This design was run with modified .lib files in place of the original ASAP7 PDK's. Gate delays, capacitances and power were changed (see the excerpt below), so these are not the results of the original ASAP7. The PDK's .lef, .gds and wire RC files are unchanged.

**config.mk**
```make
export PLATFORM = asap7
export DESIGN_NAME = spi_master_ctrl
export DESIGN_NICKNAME = d
export VERILOG_FILES = /design/src/rtl/spi_master_ctrl.sv
export SDC_FILE = /design/constraint.sdc
export NUM_CORES = 1
export LEC_CHECK = 0
export BUFFER_PORTS_ARGS = -buffer_cell BUFx2_ASAP7_75t_R
export CORE_UTILIZATION = 37
export CORNER = TC
export DETAILED_ROUTE_END_ITERATION = 16
export PLACE_DENSITY = 0.67
export SYNTH_ARGS = -nofsm -noshare
export SYNTH_HDL_FRONTEND = slang
export SYNTH_SLANG_ARGS = --single-unit
export TC_NLDM_LIB_FILES = /design/modified/asap7sc7p5t_AO_RVT_TT_nldm_211120.lib /design/modified/asap7sc7p5t_INVBUF_RVT_TT_nldm_220122.lib /design/modified/asap7sc7p5t_OA_RVT_TT_nldm_211120.lib /design/modified/asap7sc7p5t_SIMPLE_RVT_TT_nldm_211120.lib /design/modified/asap7sc7p5t_SEQ_RVT_TT_nldm_220123.lib
```
**constraint.sdc**
```tcl
# times in ps, capacitances in fF
create_clock -name clk -period 470 [get_ports clk]
set_clock_uncertainty 20 [all_clocks]
set_input_delay 117.5 -clock clk [delete_from_list [all_inputs] [get_ports clk]]
set_output_delay 117.5 -clock clk [all_outputs]
set_load 5 [all_outputs]
```
**src/rtl/spi_master_ctrl.sv**
```systemverilog
// SPI master: sequences MSB-first byte frames in all CPOL/CPHA modes with a CLK_DIV sck divider.
// Optional macro SPI_CS_GAP_EN adds a GAP state holding cs high for CS_GAP clk cycles between frames.
module spi_master_ctrl #(
    parameter logic CPOL    = 1'b0,
    parameter logic CPHA    = 1'b0,
    parameter int   CLK_DIV = 2,
    parameter int   CS_GAP  = 4
) (
    input  logic       clk,
    input  logic       rst,
    input  logic [7:0] tx_data,
    input  logic       tx_last,
    input  logic       tx_valid,
    output logic       tx_ready,
    output logic [7:0] rx_data,
    output logic       rx_valid,
    output logic       busy,
    output logic       sck,
    output logic       cs,
    output logic       mosi,
    input  logic       miso
);

    typedef enum logic [2:0] {
        ST_IDLE,
        ST_SETUP,
        ST_XFER,
        ST_HOLD,
        ST_WAIT
`ifdef SPI_CS_GAP_EN
        , ST_GAP
`endif
    } state_t;

    localparam logic [7:0] DIV_LAST = 8'(CLK_DIV - 1);

    state_t     state_q, state_d;
    logic [7:0] div_q, div_d;
    logic [2:0] bit_q, bit_d;
    logic       trail_q, trail_d;
    logic [7:0] shift_q, shift_d;
    logic       last_q, last_d;
    logic [7:0] rx_shift_q, rx_shift_d;
    logic [7:0] rx_data_q, rx_data_d;
    logic       rx_valid_q, rx_valid_d;
    logic       sck_q, sck_d;
    logic       cs_q, cs_d;
    logic       mosi_q, mosi_d;
    logic       half_done;
    logic       handshake;
`ifdef SPI_CS_GAP_EN
    localparam logic [7:0] GAP_LAST = 8'(CS_GAP - 1);
    logic [7:0] gap_q, gap_d;
`endif

    assign tx_ready  = !rst && ((state_q == ST_IDLE) || (state_q == ST_WAIT));
    assign handshake = tx_valid && tx_ready;
    assign half_done = (div_q == DIV_LAST);

    always_comb begin
        // NOTE: every *_d is given its hold value first so no path through the case infers a latch.
        state_d    = state_q;
        div_d      = div_q;
        bit_d      = bit_q;
        trail_d    = trail_q;
        shift_d    = shift_q;
        last_d     = last_q;
        rx_shift_d = rx_shift_q;
        rx_data_d  = rx_data_q;
        rx_valid_d = 1'b0;
        sck_d      = sck_q;
        cs_d       = cs_q;
        mosi_d     = mosi_q;
`ifdef SPI_CS_GAP_EN
        gap_d      = gap_q;
`endif
        case (state_q)
            ST_IDLE, ST_WAIT: begin
                if (handshake) begin
                    state_d = ST_SETUP;
                    shift_d = tx_data;
                    last_d  = tx_last;
                    cs_d    = 1'b0;
                    div_d   = '0;
                    if (!CPHA) mosi_d = tx_data[7];
                end
            end
            ST_SETUP: begin
                if (half_done) begin
                    state_d = ST_XFER;
                    div_d   = '0;
                end else begin
                    div_d = div_q + 8'd1;
                end
            end
            ST_XFER: begin
                if (!half_done) begin
                    div_d = div_q + 8'd1;
                end else begin
                    div_d = '0;
                    sck_d = ~sck_q;
                    if (!trail_q) begin
                        trail_d = 1'b1;
                        if (CPHA) begin
                            mosi_d  = shift_q[7];
                            shift_d = {shift_q[6:0], 1'b0};
                        end else begin
                            rx_shift_d = {rx_shift_q[6:0], miso};
                        end
                    end else begin
                        trail_d = 1'b0;
                        if (CPHA) rx_shift_d = {rx_shift_q[6:0], miso};
                        if (bit_q == 3'd0) begin
                            state_d = ST_HOLD;
                            bit_d   = 3'd7;
                        end else begin
                            bit_d = bit_q - 3'd1;
                            if (!CPHA) begin
                                mosi_d  = shift_q[6];
                                shift_d = {shift_q[6:0], 1'b0};
                            end
                        end
                    end
                end
            end
            ST_HOLD: begin
                if (!half_done) begin
                    div_d = div_q + 8'd1;
                end else begin
                    div_d      = '0;
                    rx_data_d  = rx_shift_q;
                    rx_valid_d = 1'b1;
                    if (last_q) begin
                        cs_d = 1'b1;
`ifdef SPI_CS_GAP_EN
                        if (CS_GAP != 0) begin
                            state_d = ST_GAP;
                            gap_d   = '0;
                        end else begin
                            state_d = ST_IDLE;
                        end
`else
                        state_d = ST_IDLE;
`endif
                    end else begin
                        state_d = ST_WAIT;
                    end
                end
            end
`ifdef SPI_CS_GAP_EN
            ST_GAP: begin
                if (gap_q == GAP_LAST) state_d = ST_IDLE;
                else                   gap_d   = gap_q + 8'd1;
            end
`endif
            default: state_d = ST_IDLE;
        endcase
    end

    always_ff @(posedge clk) begin
        // NOTE: sequential state is written only with <= so all flops update together at the edge.
        if (rst) begin
            state_q    <= ST_IDLE;
            div_q      <= '0;
            bit_q      <= 3'd7;
            trail_q    <= 1'b0;
            shift_q    <= '0;
            last_q     <= 1'b0;
            rx_shift_q <= '0;
            rx_data_q  <= '0;
            rx_valid_q <= 1'b0;
            sck_q      <= CPOL;
            cs_q       <= 1'b1;
            mosi_q     <= 1'b0;
`ifdef SPI_CS_GAP_EN
            gap_q      <= '0;
`endif
        end else begin
            state_q    <= state_d;
            div_q      <= div_d;
            bit_q      <= bit_d;
            trail_q    <= trail_d;
            shift_q    <= shift_d;
            last_q     <= last_d;
            rx_shift_q <= rx_shift_d;
            rx_data_q  <= rx_data_d;
            rx_valid_q <= rx_valid_d;
            sck_q      <= sck_d;
            cs_q       <= cs_d;
            mosi_q     <= mosi_d;
`ifdef SPI_CS_GAP_EN
            gap_q      <= gap_d;
`endif
        end
    end

    assign busy     = (state_q != ST_IDLE);
    assign rx_data  = rx_data_q;
    assign rx_valid = rx_valid_q;
    assign sck      = sck_q;
    assign cs       = cs_q;
    assign mosi     = mosi_q;

endmodule

```
**asap7_excerpts/config.mk**
```make
# From asap7/config.mk (excerpt)
# A value set with ?= is a default, which the design's own settings replace.
export DONT_USE_CELLS          = *x1p*_ASAP7* *xp*_ASAP7*
export DONT_USE_CELLS          += SDF* ICG*
export IO_PLACER_H             ?= M4
export IO_PLACER_V             ?= M5
export PLACE_DENSITY ?= 0.60
export MIN_ROUTING_LAYER       ?= M2
export MIN_CLK_ROUTING_LAYER   ?= M4
export MAX_ROUTING_LAYER       ?= M7
```
**asap7_excerpts/tech.lef**
```lef
# From asap7/lef/asap7_tech_1x_201209.lef (excerpt)
LAYER M1
  TYPE ROUTING ;
  DIRECTION VERTICAL ;
  PITCH 0.036 ;
  WIDTH 0.018 ;
END M1
LAYER M2
  TYPE ROUTING ;
  DIRECTION HORIZONTAL ;
  WIDTH 0.018 ;
  PITCH 0.045 0.036 ;
END M2
LAYER M3
  TYPE ROUTING ;
  DIRECTION VERTICAL ;
  PITCH 0.036 ;
  WIDTH 0.018 ;
END M3
LAYER M4
  TYPE ROUTING ;
  DIRECTION HORIZONTAL ;
  PITCH 0.048 ;
  WIDTH 0.024 ;
END M4
LAYER M5
  TYPE ROUTING ;
  DIRECTION VERTICAL ;
  PITCH 0.048 ;
  WIDTH 0.024 ;
END M5
LAYER M6
  TYPE ROUTING ;
  DIRECTION HORIZONTAL ;
  PITCH 0.064 ;
  WIDTH 0.032 ;
END M6
LAYER M7
  TYPE ROUTING ;
  DIRECTION VERTICAL ;
  PITCH 0.064 ;
  WIDTH 0.032 ;
  TYPE ROUTING ;
  DIRECTION VERTICAL ;
END M7
# From asap7/lef/asap7sc7p5t_28_R_1x_220121a.lef (excerpt)
SITE asap7sc7p5t
  CLASS CORE ;
  SIZE 0.054 BY 0.270 ;
END asap7sc7p5t
```
**asap7_excerpts/setRC.tcl**
```tcl
# From asap7/setRC.tcl (excerpt)
# Resistance in kohm and capacitance in fF, per um of wire. Final timing uses extracted values instead.
set_layer_rc -layer M2 -resistance 4.62311E-02 -capacitance 1.84542E-01
set_layer_rc -layer M3 -resistance 3.63251E-02 -capacitance 1.53955E-01
set_layer_rc -layer M4 -resistance 2.03083E-02 -capacitance 1.89434E-01
set_layer_rc -layer M5 -resistance 1.93005E-02 -capacitance 1.71593E-01
set_layer_rc -layer M6 -resistance 1.18619E-02 -capacitance 1.76146E-01
set_layer_rc -layer M7 -resistance 1.25311E-02 -capacitance 1.47030E-01
set_wire_rc -signal -resistance 3.23151E-02 -capacitance 1.73323E-01
set_wire_rc -clock -resistance 5.13971E-02 -capacitance 1.44549E-01
```
**asap7_excerpts/modified/cells.lib**
```liberty
/* Modified .lib (not the original ASAP7 values) */
/* An excerpt, not the whole library; the values are the modified ones that the flow read. It holds,
   for a selection of cell families, the type with the most total area after synthesis. It also
   covers part of the worst setup path after layout. Some of that path's arcs have their delay
   table, with only the index points near the path's slews and loads. Where several tables fit an
   arc's edges, the slowest sets its delay; tables that set no delay on this path are left out.
   Further tables are examples, with their first few index points only. All files have the units and
   conditions of the first. Everything else is left out. */
/* /design/modified/asap7sc7p5t_AO_RVT_TT_nldm_211120.lib (modified) */
library (asap7sc7p5t_AO_RVT_TT_nldm_211120) {
  delay_model : table_lookup;
  capacitive_load_unit (1,ff);
  leakage_power_unit : "1pW";
  time_unit : "1ps";
  voltage_unit : "1V";
  nom_voltage : 0.7;
  lu_table_template (delay_template_7x7_x1) {
    variable_1 : input_net_transition;
    variable_2 : total_output_net_capacitance;
  }
  cell (AO21x1_ASAP7_75t_R) {
    area : 0.08748;
    leakage_power () {
      value : 149.24;
    }
    pin (Y) {
      direction : output;
      function : "(A1 * A2) + (B)";
      timing () {
        related_pin : "A1";
        timing_sense : positive_unate;
        timing_type : combinational;
        cell_rise (delay_template_7x7_x1) {
          index_1 ("5, 10");
          index_2 ("0.72, 1.44");
          values ( \
            "19.6893, 23.5539", \
            "20.9976, 24.8603" \
          );
        }
      }
    }
    pin (A1) {
      direction : input;
      capacitance : 0.589387;
      rise_capacitance : 0.589387;
      fall_capacitance : 0.580328;
    }
    pin (A2) {
      direction : input;
      capacitance : 0.604221;
      rise_capacitance : 0.604221;
      fall_capacitance : 0.603787;
    }
    pin (B) {
      direction : input;
      capacitance : 0.604981;
      rise_capacitance : 0.598381;
      fall_capacitance : 0.604981;
    }
  }
}
/* /design/modified/asap7sc7p5t_INVBUF_RVT_TT_nldm_220122.lib (modified) */
library (asap7sc7p5t_INVBUF_RVT_TT_nldm_211120) {
  lu_table_template (delay_template_7x7_x1) {
    variable_1 : input_net_transition;
    variable_2 : total_output_net_capacitance;
  }
  cell (BUFx2_ASAP7_75t_R) {
    area : 0.0729;
    leakage_power () {
      value : 120.055;
    }
    pin (Y) {
      direction : output;
      function : "A";
      timing () {
        related_pin : "A";
        timing_sense : positive_unate;
        timing_type : combinational;
        cell_rise (delay_template_7x7_x1) {
          index_1 ("5, 10, 20");
          index_2 ("1.44, 2.88, 5.76");
          values ( \
            "22.4522, 26.8481, 34.7694", \
            "24.809, 29.1125, 37.179", \
            "29.0921, 33.4246, 41.311" \
          );
        }
      }
    }
    pin (A) {
      direction : input;
      capacitance : 0.59305;
      rise_capacitance : 0.59305;
      fall_capacitance : 0.592995;
    }
  }
  cell (INVx1_ASAP7_75t_R) {
    area : 0.04374;
    leakage_power () {
      value : 42.4618;
    }
    pin (Y) {
      direction : output;
      function : "!A";
      timing () {
        related_pin : "A";
        timing_sense : negative_unate;
        timing_type : combinational;
        cell_rise (delay_template_7x7_x1) {
          index_1 ("5, 10");
          index_2 ("0.72, 1.44");
          values ( \
            "6.97622, 9.93966", \
            "8.78635, 11.7321" \
          );
        }
      }
    }
    pin (A) {
      direction : input;
      capacitance : 0.452547;
      rise_capacitance : 0.452547;
      fall_capacitance : 0.452342;
    }
  }
}
/* /design/modified/asap7sc7p5t_OA_RVT_TT_nldm_211120.lib (modified) */
library (asap7sc7p5t_OA_RVT_TT_nldm_211120) {
  lu_table_template (delay_template_7x7_x1) {
    variable_1 : input_net_transition;
    variable_2 : total_output_net_capacitance;
  }
  power_lut_template (power_template_7x7_x1) {
    variable_1 : input_transition_time;
    variable_2 : total_output_net_capacitance;
  }
  cell (OA211x2_ASAP7_75t_R) {
    area : 0.11664;
    leakage_power () {
      value : 213.902;
    }
    pin (Y) {
      direction : output;
      function : "(A1 * B * C) + (A2 * B * C)";
      timing () {
        related_pin : "A1";
        timing_sense : positive_unate;
        timing_type : combinational;
        cell_rise (delay_template_7x7_x1) {
          index_1 ("5, 10");
          index_2 ("1.44, 2.88, 5.76");
          values ( \
            "24.4862, 28.3831, 34.8893", \
            "25.7977, 29.6995, 36.198" \
          );
        }
      }
      internal_power () {
        related_pin : "C";
        when : "(!A1 * A2 * B)";
        rise_power (power_template_7x7_x1) {
          index_1 ("5, 10, 20");
          index_2 ("1.44, 2.88, 5.76");
          values ( \
            "0.344832, 0.356159, 0.370631", \
            "0.341221, 0.352803, 0.368268", \
            "0.338648, 0.349342, 0.363878" \
          );
        }
      }
    }
    pin (A1) {
      direction : input;
      capacitance : 0.444164;
      rise_capacitance : 0.439642;
      fall_capacitance : 0.444164;
    }
    pin (A2) {
      direction : input;
      capacitance : 0.470386;
      rise_capacitance : 0.470152;
      fall_capacitance : 0.470386;
    }
    pin (B) {
      direction : input;
      capacitance : 0.358369;
      rise_capacitance : 0.358369;
      fall_capacitance : 0.35267;
    }
    pin (C) {
      direction : input;
      capacitance : 0.368053;
      rise_capacitance : 0.368053;
      fall_capacitance : 0.360229;
    }
  }
}
/* /design/modified/asap7sc7p5t_SIMPLE_RVT_TT_nldm_211120.lib (modified) */
library (asap7sc7p5t_SIMPLE_RVT_TT_nldm_211120) {
  lu_table_template (delay_template_7x7_x1) {
    variable_1 : input_net_transition;
    variable_2 : total_output_net_capacitance;
  }
  power_lut_template (power_template_7x7_x1) {
    variable_1 : input_transition_time;
    variable_2 : total_output_net_capacitance;
  }
  cell (AND4x1_ASAP7_75t_R) {
    area : 0.10206;
    leakage_power () {
      value : 153.853;
    }
    pin (Y) {
      direction : output;
      function : "(A * B * C * D)";
      timing () {
        related_pin : "C";
        timing_sense : positive_unate;
        timing_type : combinational;
        cell_rise (delay_template_7x7_x1) {
          index_1 ("40, 80");
          index_2 ("0.72, 1.44");
          values ( \
            "57.5634, 64.3858", \
            "65.8804, 72.8887" \
          );
        }
      }
      timing () {
        related_pin : "D";
        timing_sense : positive_unate;
        timing_type : combinational;
        cell_rise (delay_template_7x7_x1) {
          index_1 ("20, 40");
          index_2 ("5.76, 11.52, 23.04");
          values ( \
            "90.4044, 128.126, 202.356", \
            "94.8181, 132.556, 206.792" \
          );
        }
      }
    }
    pin (A) {
      direction : input;
      capacitance : 0.493535;
      rise_capacitance : 0.492574;
      fall_capacitance : 0.493535;
    }
    pin (B) {
      direction : input;
      capacitance : 0.458592;
      rise_capacitance : 0.458592;
      fall_capacitance : 0.44917;
    }
    pin (C) {
      direction : input;
      capacitance : 0.455922;
      rise_capacitance : 0.455922;
      fall_capacitance : 0.444955;
    }
    pin (D) {
      direction : input;
      capacitance : 0.471257;
      rise_capacitance : 0.471257;
      fall_capacitance : 0.460486;
    }
  }
  cell (AND5x1_ASAP7_75t_R) {
    area : 0.11664;
    pin (Y) {
      direction : output;
      function : "(A * B * C * D * E)";
      timing () {
        related_pin : "D";
        timing_sense : positive_unate;
        timing_type : combinational;
        cell_rise (delay_template_7x7_x1) {
          index_1 ("40, 80, 160, 320");
          index_2 ("5.76, 11.52");
          values ( \
            "107.776, 146.143", \
            "115.873, 154.474", \
            "127.922, 166.733", \
            "144.469, 183.799" \
          );
        }
      }
    }
    pin (A) {
      direction : input;
      capacitance : 0.427827;
      rise_capacitance : 0.426241;
      fall_capacitance : 0.427827;
    }
    pin (B) {
      direction : input;
      capacitance : 0.388159;
      rise_capacitance : 0.388159;
      fall_capacitance : 0.379293;
    }
    pin (C) {
      direction : input;
      capacitance : 0.387389;
      rise_capacitance : 0.387389;
      fall_capacitance : 0.377555;
    }
    pin (D) {
      direction : input;
      capacitance : 0.388584;
      rise_capacitance : 0.388584;
      fall_capacitance : 0.377872;
    }
    pin (E) {
      direction : input;
      capacitance : 0.41917;
      rise_capacitance : 0.41917;
      fall_capacitance : 0.407625;
    }
  }
  cell (NAND2x1_ASAP7_75t_R) {
    area : 0.08748;
    leakage_power () {
      value : 73.9008;
    }
    pin (Y) {
      direction : output;
      function : "(!A) + (!B)";
      timing () {
        related_pin : "B";
        timing_sense : negative_unate;
        timing_type : combinational;
        cell_rise (delay_template_7x7_x1) {
          index_1 ("5, 10, 20");
          index_2 ("0.72, 1.44");
          values ( \
            "13.302, 18.1425", \
            "16.056, 20.8064", \
            "21.0273, 26.5122" \
          );
        }
      }
      internal_power () {
        related_pin : "B";
        rise_power (power_template_7x7_x1) {
          index_1 ("5, 10");
          index_2 ("0.72, 1.44");
          values ( \
            "0.329622, 0.342734", \
            "0.316654, 0.326927" \
          );
        }
      }
    }
    pin (A) {
      direction : input;
      capacitance : 0.802048;
      rise_capacitance : 0.802048;
      fall_capacitance : 0.772717;
    }
    pin (B) {
      direction : input;
      capacitance : 0.802168;
      rise_capacitance : 0.800963;
      fall_capacitance : 0.802168;
    }
  }
  cell (NOR2x1_ASAP7_75t_R) {
    area : 0.08748;
    leakage_power () {
      value : 81.2422;
    }
    pin (Y) {
      direction : output;
      function : "(!A * !B)";
      timing () {
        related_pin : "A";
        timing_sense : negative_unate;
        timing_type : combinational;
        cell_rise (delay_template_7x7_x1) {
          index_1 ("5, 10, 20");
          index_2 ("0.72, 1.44");
          values ( \
            "12.06, 15.7057", \
            "14.0138, 17.6883", \
            "17.1159, 21.2047" \
          );
        }
      }
    }
    pin (A) {
      direction : input;
      capacitance : 0.86117;
      rise_capacitance : 0.828819;
      fall_capacitance : 0.86117;
    }
    pin (B) {
      direction : input;
      capacitance : 0.874775;
      rise_capacitance : 0.874775;
      fall_capacitance : 0.872651;
    }
  }
  cell (OR2x2_ASAP7_75t_R) {
    area : 0.08748;
    leakage_power () {
      value : 216.268;
    }
    pin (Y) {
      direction : output;
      function : "(A) + (B)";
      timing () {
        related_pin : "A";
        timing_sense : positive_unate;
        timing_type : combinational;
        cell_rise (delay_template_7x7_x1) {
          index_1 ("5, 10");
          index_2 ("1.44, 2.88, 5.76");
          values ( \
            "18.5032, 21.8771, 27.9127", \
            "20.2675, 23.6573, 29.6956" \
          );
        }
      }
    }
    pin (A) {
      direction : input;
      capacitance : 0.46618;
      rise_capacitance : 0.455821;
      fall_capacitance : 0.46618;
    }
    pin (B) {
      direction : input;
      capacitance : 0.479103;
      rise_capacitance : 0.479103;
      fall_capacitance : 0.477994;
    }
  }
  cell (XOR2x2_ASAP7_75t_R) {
    area : 0.16038;
    leakage_power () {
      value : 287.154;
    }
    pin (Y) {
      direction : output;
      function : "(A * !B) + (!A * B)";
      timing () {
        related_pin : "B";
        timing_sense : negative_unate;
        timing_type : combinational;
        when : "A";
        cell_fall (delay_template_7x7_x1) {
          index_1 ("20, 40");
          index_2 ("1.44, 2.88, 5.76");
          values ( \
            "29.9044, 32.8951, 38.0709", \
            "33.2331, 36.2239, 41.3969" \
          );
        }
      }
    }
    pin (A) {
      direction : input;
      capacitance : 1.00371;
      rise_capacitance : 0.91467;
      fall_capacitance : 1.00371;
    }
    pin (B) {
      direction : input;
      capacitance : 1.05951;
      rise_capacitance : 1.05951;
      fall_capacitance : 1.05113;
    }
  }
}
/* /design/modified/asap7sc7p5t_SEQ_RVT_TT_nldm_220123.lib (modified) */
library (asap7sc7p5t_SEQ_RVT_TT_nldm_220123) {
  lu_table_template (delay_template_7x7) {
    variable_1 : input_net_transition;
    variable_2 : total_output_net_capacitance;
  }
  power_lut_template (passive_power_template_7x1) {
    variable_1 : input_transition_time;
  }
  cell (DFFHQNx1_ASAP7_75t_R) {
    area : 0.2916;
    leakage_power () {
      value : 310.145;
    }
    pin (QN) {
      direction : output;
      function : "IQN";
      timing () {
        related_pin : "CLK";
        timing_sense : non_unate;
        timing_type : rising_edge;
        cell_rise (delay_template_7x7) {
          index_1 ("40, 80");
          index_2 ("1.44, 2.88, 5.76");
          values ( \
            "98.2008, 110.751, 131.769", \
            "109.937, 122.495, 143.52" \
          );
        }
      }
    }
    pin (CLK) {
      direction : input;
      capacitance : 0.493725;
      rise_capacitance : 0.493446;
      fall_capacitance : 0.493725;
      internal_power () {
        when : "(!D * !QN)";
        fall_power (passive_power_template_7x1) {
          index_1 ("5, 10");
          values ( \
            "0.849279, 0.844199" \
          );
        }
      }
    }
    pin (D) {
      direction : input;
      capacitance : 0.581175;
      rise_capacitance : 0.581175;
      fall_capacitance : 0.577934;
    }
    ff (IQN,IQNN) {
      clocked_on : "CLK";
      next_state : "!D";
    }
  }
}
```
# results with the modified .lib
== The excerpt's cells in the synthesized netlist ==
Cells by type
  DFFHQNx1: number 43, area 12.539 um^2
  OA211x2: number 25, area 2.916 um^2
  NAND2x1: number 24, area 2.100 um^2
  BUFx2: number 23, area 1.677 um^2
  AO21x1: number 17, area 1.487 um^2
  INVx1: number 28, area 1.225 um^2
  XOR2x2: number 6, area 0.962 um^2
  AND4x1: number 9, area 0.919 um^2
  NOR2x1: number 6, area 0.525 um^2
  OR2x2: number 5, area 0.437 um^2
  AND5x1: number 3, area 0.350 um^2
  other types (15): number 53, area 6.371 um^2
  total: number 242, area 31.507 um^2

== Cell delays on the worst setup path of the routed design ==
Extracted parasitics: loads include the wires, and delays are computed at the effective capacitance, not at the whole load.
Start of the path
  path type: flip-flop to flip-flop
  clock arrival at the launching flip-flop: 74.9 ps
Arcs
  DFFHQNx1: timing arc CLK->QN, transitions rise->rise, wire delay to the input 0.0 ps, input slew 50.8 ps, load capacitance 3.06 fF, cell delay 115.2 ps, output arrival 190.1 ps
  AND4x1: timing arc C->Y, transitions rise->rise, wire delay to the input 0.1 ps, input slew 61.6 ps, load capacitance 0.98 fF, cell delay 64.6 ps, output arrival 254.8 ps
  AND4x1: timing arc D->Y, transitions rise->rise, wire delay to the input 0.1 ps, input slew 28.6 ps, load capacitance 6.14 fF, cell delay 94.3 ps, output arrival 349.2 ps
  AND5x1: timing arc D->Y, transitions rise->rise, wire delay to the input 0.9 ps, input slew 102.7 ps, load capacitance 1.10 fF, cell delay 88.0 ps, output arrival 438.1 ps
  XOR2x2: timing arc B->Y, transitions rise->fall, wire delay to the input 0.1 ps, input slew 33.7 ps, load capacitance 0.85 fF, cell delay 30.9 ps, output arrival 469.1 ps
  NAND2x1: timing arc B->Y, transitions fall->rise, wire delay to the input 0.1 ps, input slew 10.8 ps, load capacitance 0.64 fF, cell delay 15.9 ps, output arrival 485.0 ps
End of the path
  arrival time: 485.0 ps
  required time: 505.0 ps
  setup slack: 20.0 ps

# results with the modified .lib
==> reports/results.ini <==
[global_routing]
grt_pass1_vias = 1933
gr-total-overflow = 0
grt_pass1_wl_um = 829
grt_max_degree = 23
grt_usage_pct = 4.99

[clocking]
clkTransAtPathRegs_ps = 56
cts_num_sinks = 43
cts_root_buffer = BUFx2
clk_path_buf_depth = 2
h-tree-depth = 2
tritoncts_buffers = 5
tritoncts_clock_tree = done
cts.hold.buffers_added = 0
clock_latency_ps = 77

[detailed_routing]
detail_route.vias_per_cell = 6.23
drt_wl_total_um = 484
detail_route.first_pass.iterations = 4
detail_route.drc_violations = 0
routed-via-count = 2025
antenna_left = 0
wl_per_cell_um = 1.49
detail_route.iter0.violations = 56

[power_and_ir_drop]
powerDensity_nw_per_um2 = 8820
static-leakage-power_nw = 39.9
power.ir.vdd_worst_uv = 1950

[worst_hold_path]
hold_path.class = in2reg
hold_path_startpoint = tx_last
worstHoldEndpoint = last_q
hold_path_depth = 2

[final_layout]
fillers = 421
layout-drive-gt1-share_pct = 38.6
mostFrequentLayoutCells = DFFHQNx1, BUFx2, INVx1
layout-area-overhead-vs-synth_pct = 11.1
layout_commonest_cell = DFFHQNx1
stdcell_count = 325
finish.net_count = 272
num_antenna_cells = 0

[timing]
tns_ps = 0
holdWs_ps = 21.6
report.final.hold_viol_count = 0
minimum_clock_period_after_layout_ps = 450
report.final.setup_viol = 0
slew_headroom_pct = 67.9
maxSlewViolCount = 0
unrepaired_setup_endpoints_after_global_routing = no
post-route-period-util_pct = 95.7
max_clock_freq_ghz = 2.22
least_margin_pin_slew_ps = 103

[logic_synthesis]
yosysWarnings = 1
netlist_instances = 242
ys_ff_latch = 43
synthArstFlopShare_pct = 0
synth-simple-area-share_pct = 22.7
synth.cell_area_sq_um = 31.5
post_synth_fa_ha_maj_area_fraction_pct = 0
ys.flop_type = DFFHQNx1
main_combinational_cell_family_by_area_after_synthesis = simple AND/OR/NAND/NOR gates
yosys.area_share.xor_xnor_pct = 4.07
synth_area_per_cell_sq_um = 0.130
synth_compound_gate_area_share_pct = 22.1
synth_nets = 255
seq_area_frac_synth_pct = 39.8
synth_cell_types = 26

[setup_path]
critical_path.reg2reg.startpoint = div_q[4]
critical_path.startpoint_type = flip-flop
crit_path_end_kind = flip-flop
cp_data_required_time_ps = 505
terminus_of_the_critical_flop_to_flop_path = bit_q[2]
worstPathMaxFanout = 9
worst_r2r_path_depth = 5
timing.reg2reg.setup_slack_ps = 20
timing.setup.critical_path_class = reg2reg
critical_path_arrival_ps = 485

[placement]
detailedPlacementHpwl_um = 356
io_buffer_count = 26
place_congestion = 0.516
placedCellCount = 316

[floorplanning]
initial_core_util_pct = 38.5
count_of_standard_cell_rows = 33
fp.dieH_um = 11.2
core-area_sq_um = 81.8
dieArea_sq_um = 126
die_width_um = 11.2
boundaryPins = 27

[outcome]
outcome = finished, final reports clean

[job]
max_cap_violations = 0

## synth_stat cells, types with 5 or more instances
master | instances | area [sq um]
OR2x2 | 5 | 0.437
AND3x1 | 10 | 0.875
INVx1 | 28 | 1.22
AOI211x1 | 8 | 1.40
DFFHQNx1 | 43 | 12.5
XOR2x2 | 6 | 0.962
NOR2x1 | 6 | 0.525
AND4x1 | 9 | 0.919
BUFx2 | 23 | 1.68
NAND2x1 | 24 | 2.10
AND2x2 | 8 | 0.700
OA211x2 | 25 | 2.92
AO21x1 | 17 | 1.49
## worst max-delay path by stage
stage / startpoint / end / slack [ps] / cells after the start
5_1_grt: div_q[4] / bit_q[2] / 2 / 5
2_1_floorplan: div_q[3] / rx_shift_q[4] / 29 / 8
6_report: div_q[4] / bit_q[2] / 20 / 5
3_5_place_dp: div_q[4] / rx_shift_q[7] / 36 / 6
4_1_cts: state_q[1] / busy / 5 / 4
3_3_place_gp: state_q[0] / div_q[5] / 28 / 5
## routing by layer
| metal | part of all wire, % | vias up | wire (um) | GRT usage, % |
|---|---|---|---|---|
| M6 | 0 | 0 | 0 | 0 |
| M7 | 0 | - | 0 | 0 |
| M2 | 43 | 1080 | 210 | 11.8 |
| M1 | - | 848 | - | - |
| M5 | 4.3 | 0 | 21 | 2.14 |
| M3 | 45 | 77 | 220 | 8.96 |
| M4 | 6.6 | 20 | 32 | 1.58 |
## per-stage QoR
step / total power [W] / utilization [%] / instance area [sq um] / setup WS (ps)
after global routing: 0.000316 / 42.8 / 35.0 / 1.88
final: 0.000309 / 42.8 / 35.0 / 20.0
after CTS: 0.000309 / 42.7 / 34.9 / 5.17
after floorplan: 0.000224 / - / 31.5 / 29.2
after detailed placement: 0.000235 / 41.4 / 33.9 / 36.1
after global placement: 0.000235 / 41.4 / 33.9 / 27.6
## power by group
group          switching (W)  internal (W)
Clock              0.0000366     0.0000413
Sequential        0.00000313      0.000170
Combinational      0.0000255     0.0000322
Total              0.0000651      0.000243
## critical path, cell delays in order (launching register included)
cell      delay (ps)
DFFHQNx1         115
AND4x1            65
AND4x1            94
AND5x1            88
XOR2x2            31
NAND2x1           16
## cell type report
| class | instances | area [sq um] | area share [%] |
|---|---|---|---|
| Clock inverter | 1 | 0.321 | 0.916 |
| Clock buffer | 6 | 0.569 | 1.62 |
| Tap cell | 66 | 1.92 | 5.50 |
| Multi-Input combinational cell | 143 | 15.5 | 44.1 |
| Inverter | 28 | 1.22 | 3.50 |
| Timing Repair Buffer | 38 | 2.96 | 8.45 |
| Sequential cell | 43 | 12.6 | 35.9 |
## timing repair
item	4_1_cts	5_1_grt
gates cloned	0	0
hold endpoints to repair	0	0
setup endpoints to repair	1	1
setup buffers	1	1
resized for setup	2	1
## flip-flops by register name, summed over array words and instances, names as in the netlist
register / flops
rx_data: 8
bit_q: 3
shift_q: 7
rx_valid: 1
sck: 1
state_q: 3
last_q: 1
mosi: 1
div_q: 8
trail_q: 1
rx_shift_q: 8
cs: 1
## cell families after synthesis
kind of cell,count (synthesis)
AO/OA/AOI/OAI,60
AND/OR/NAND/NOR,75
XOR/XNOR,8
flip-flops,43
buffers and inverters,56
No activity file was read; power rests on OpenSTA's default activity.
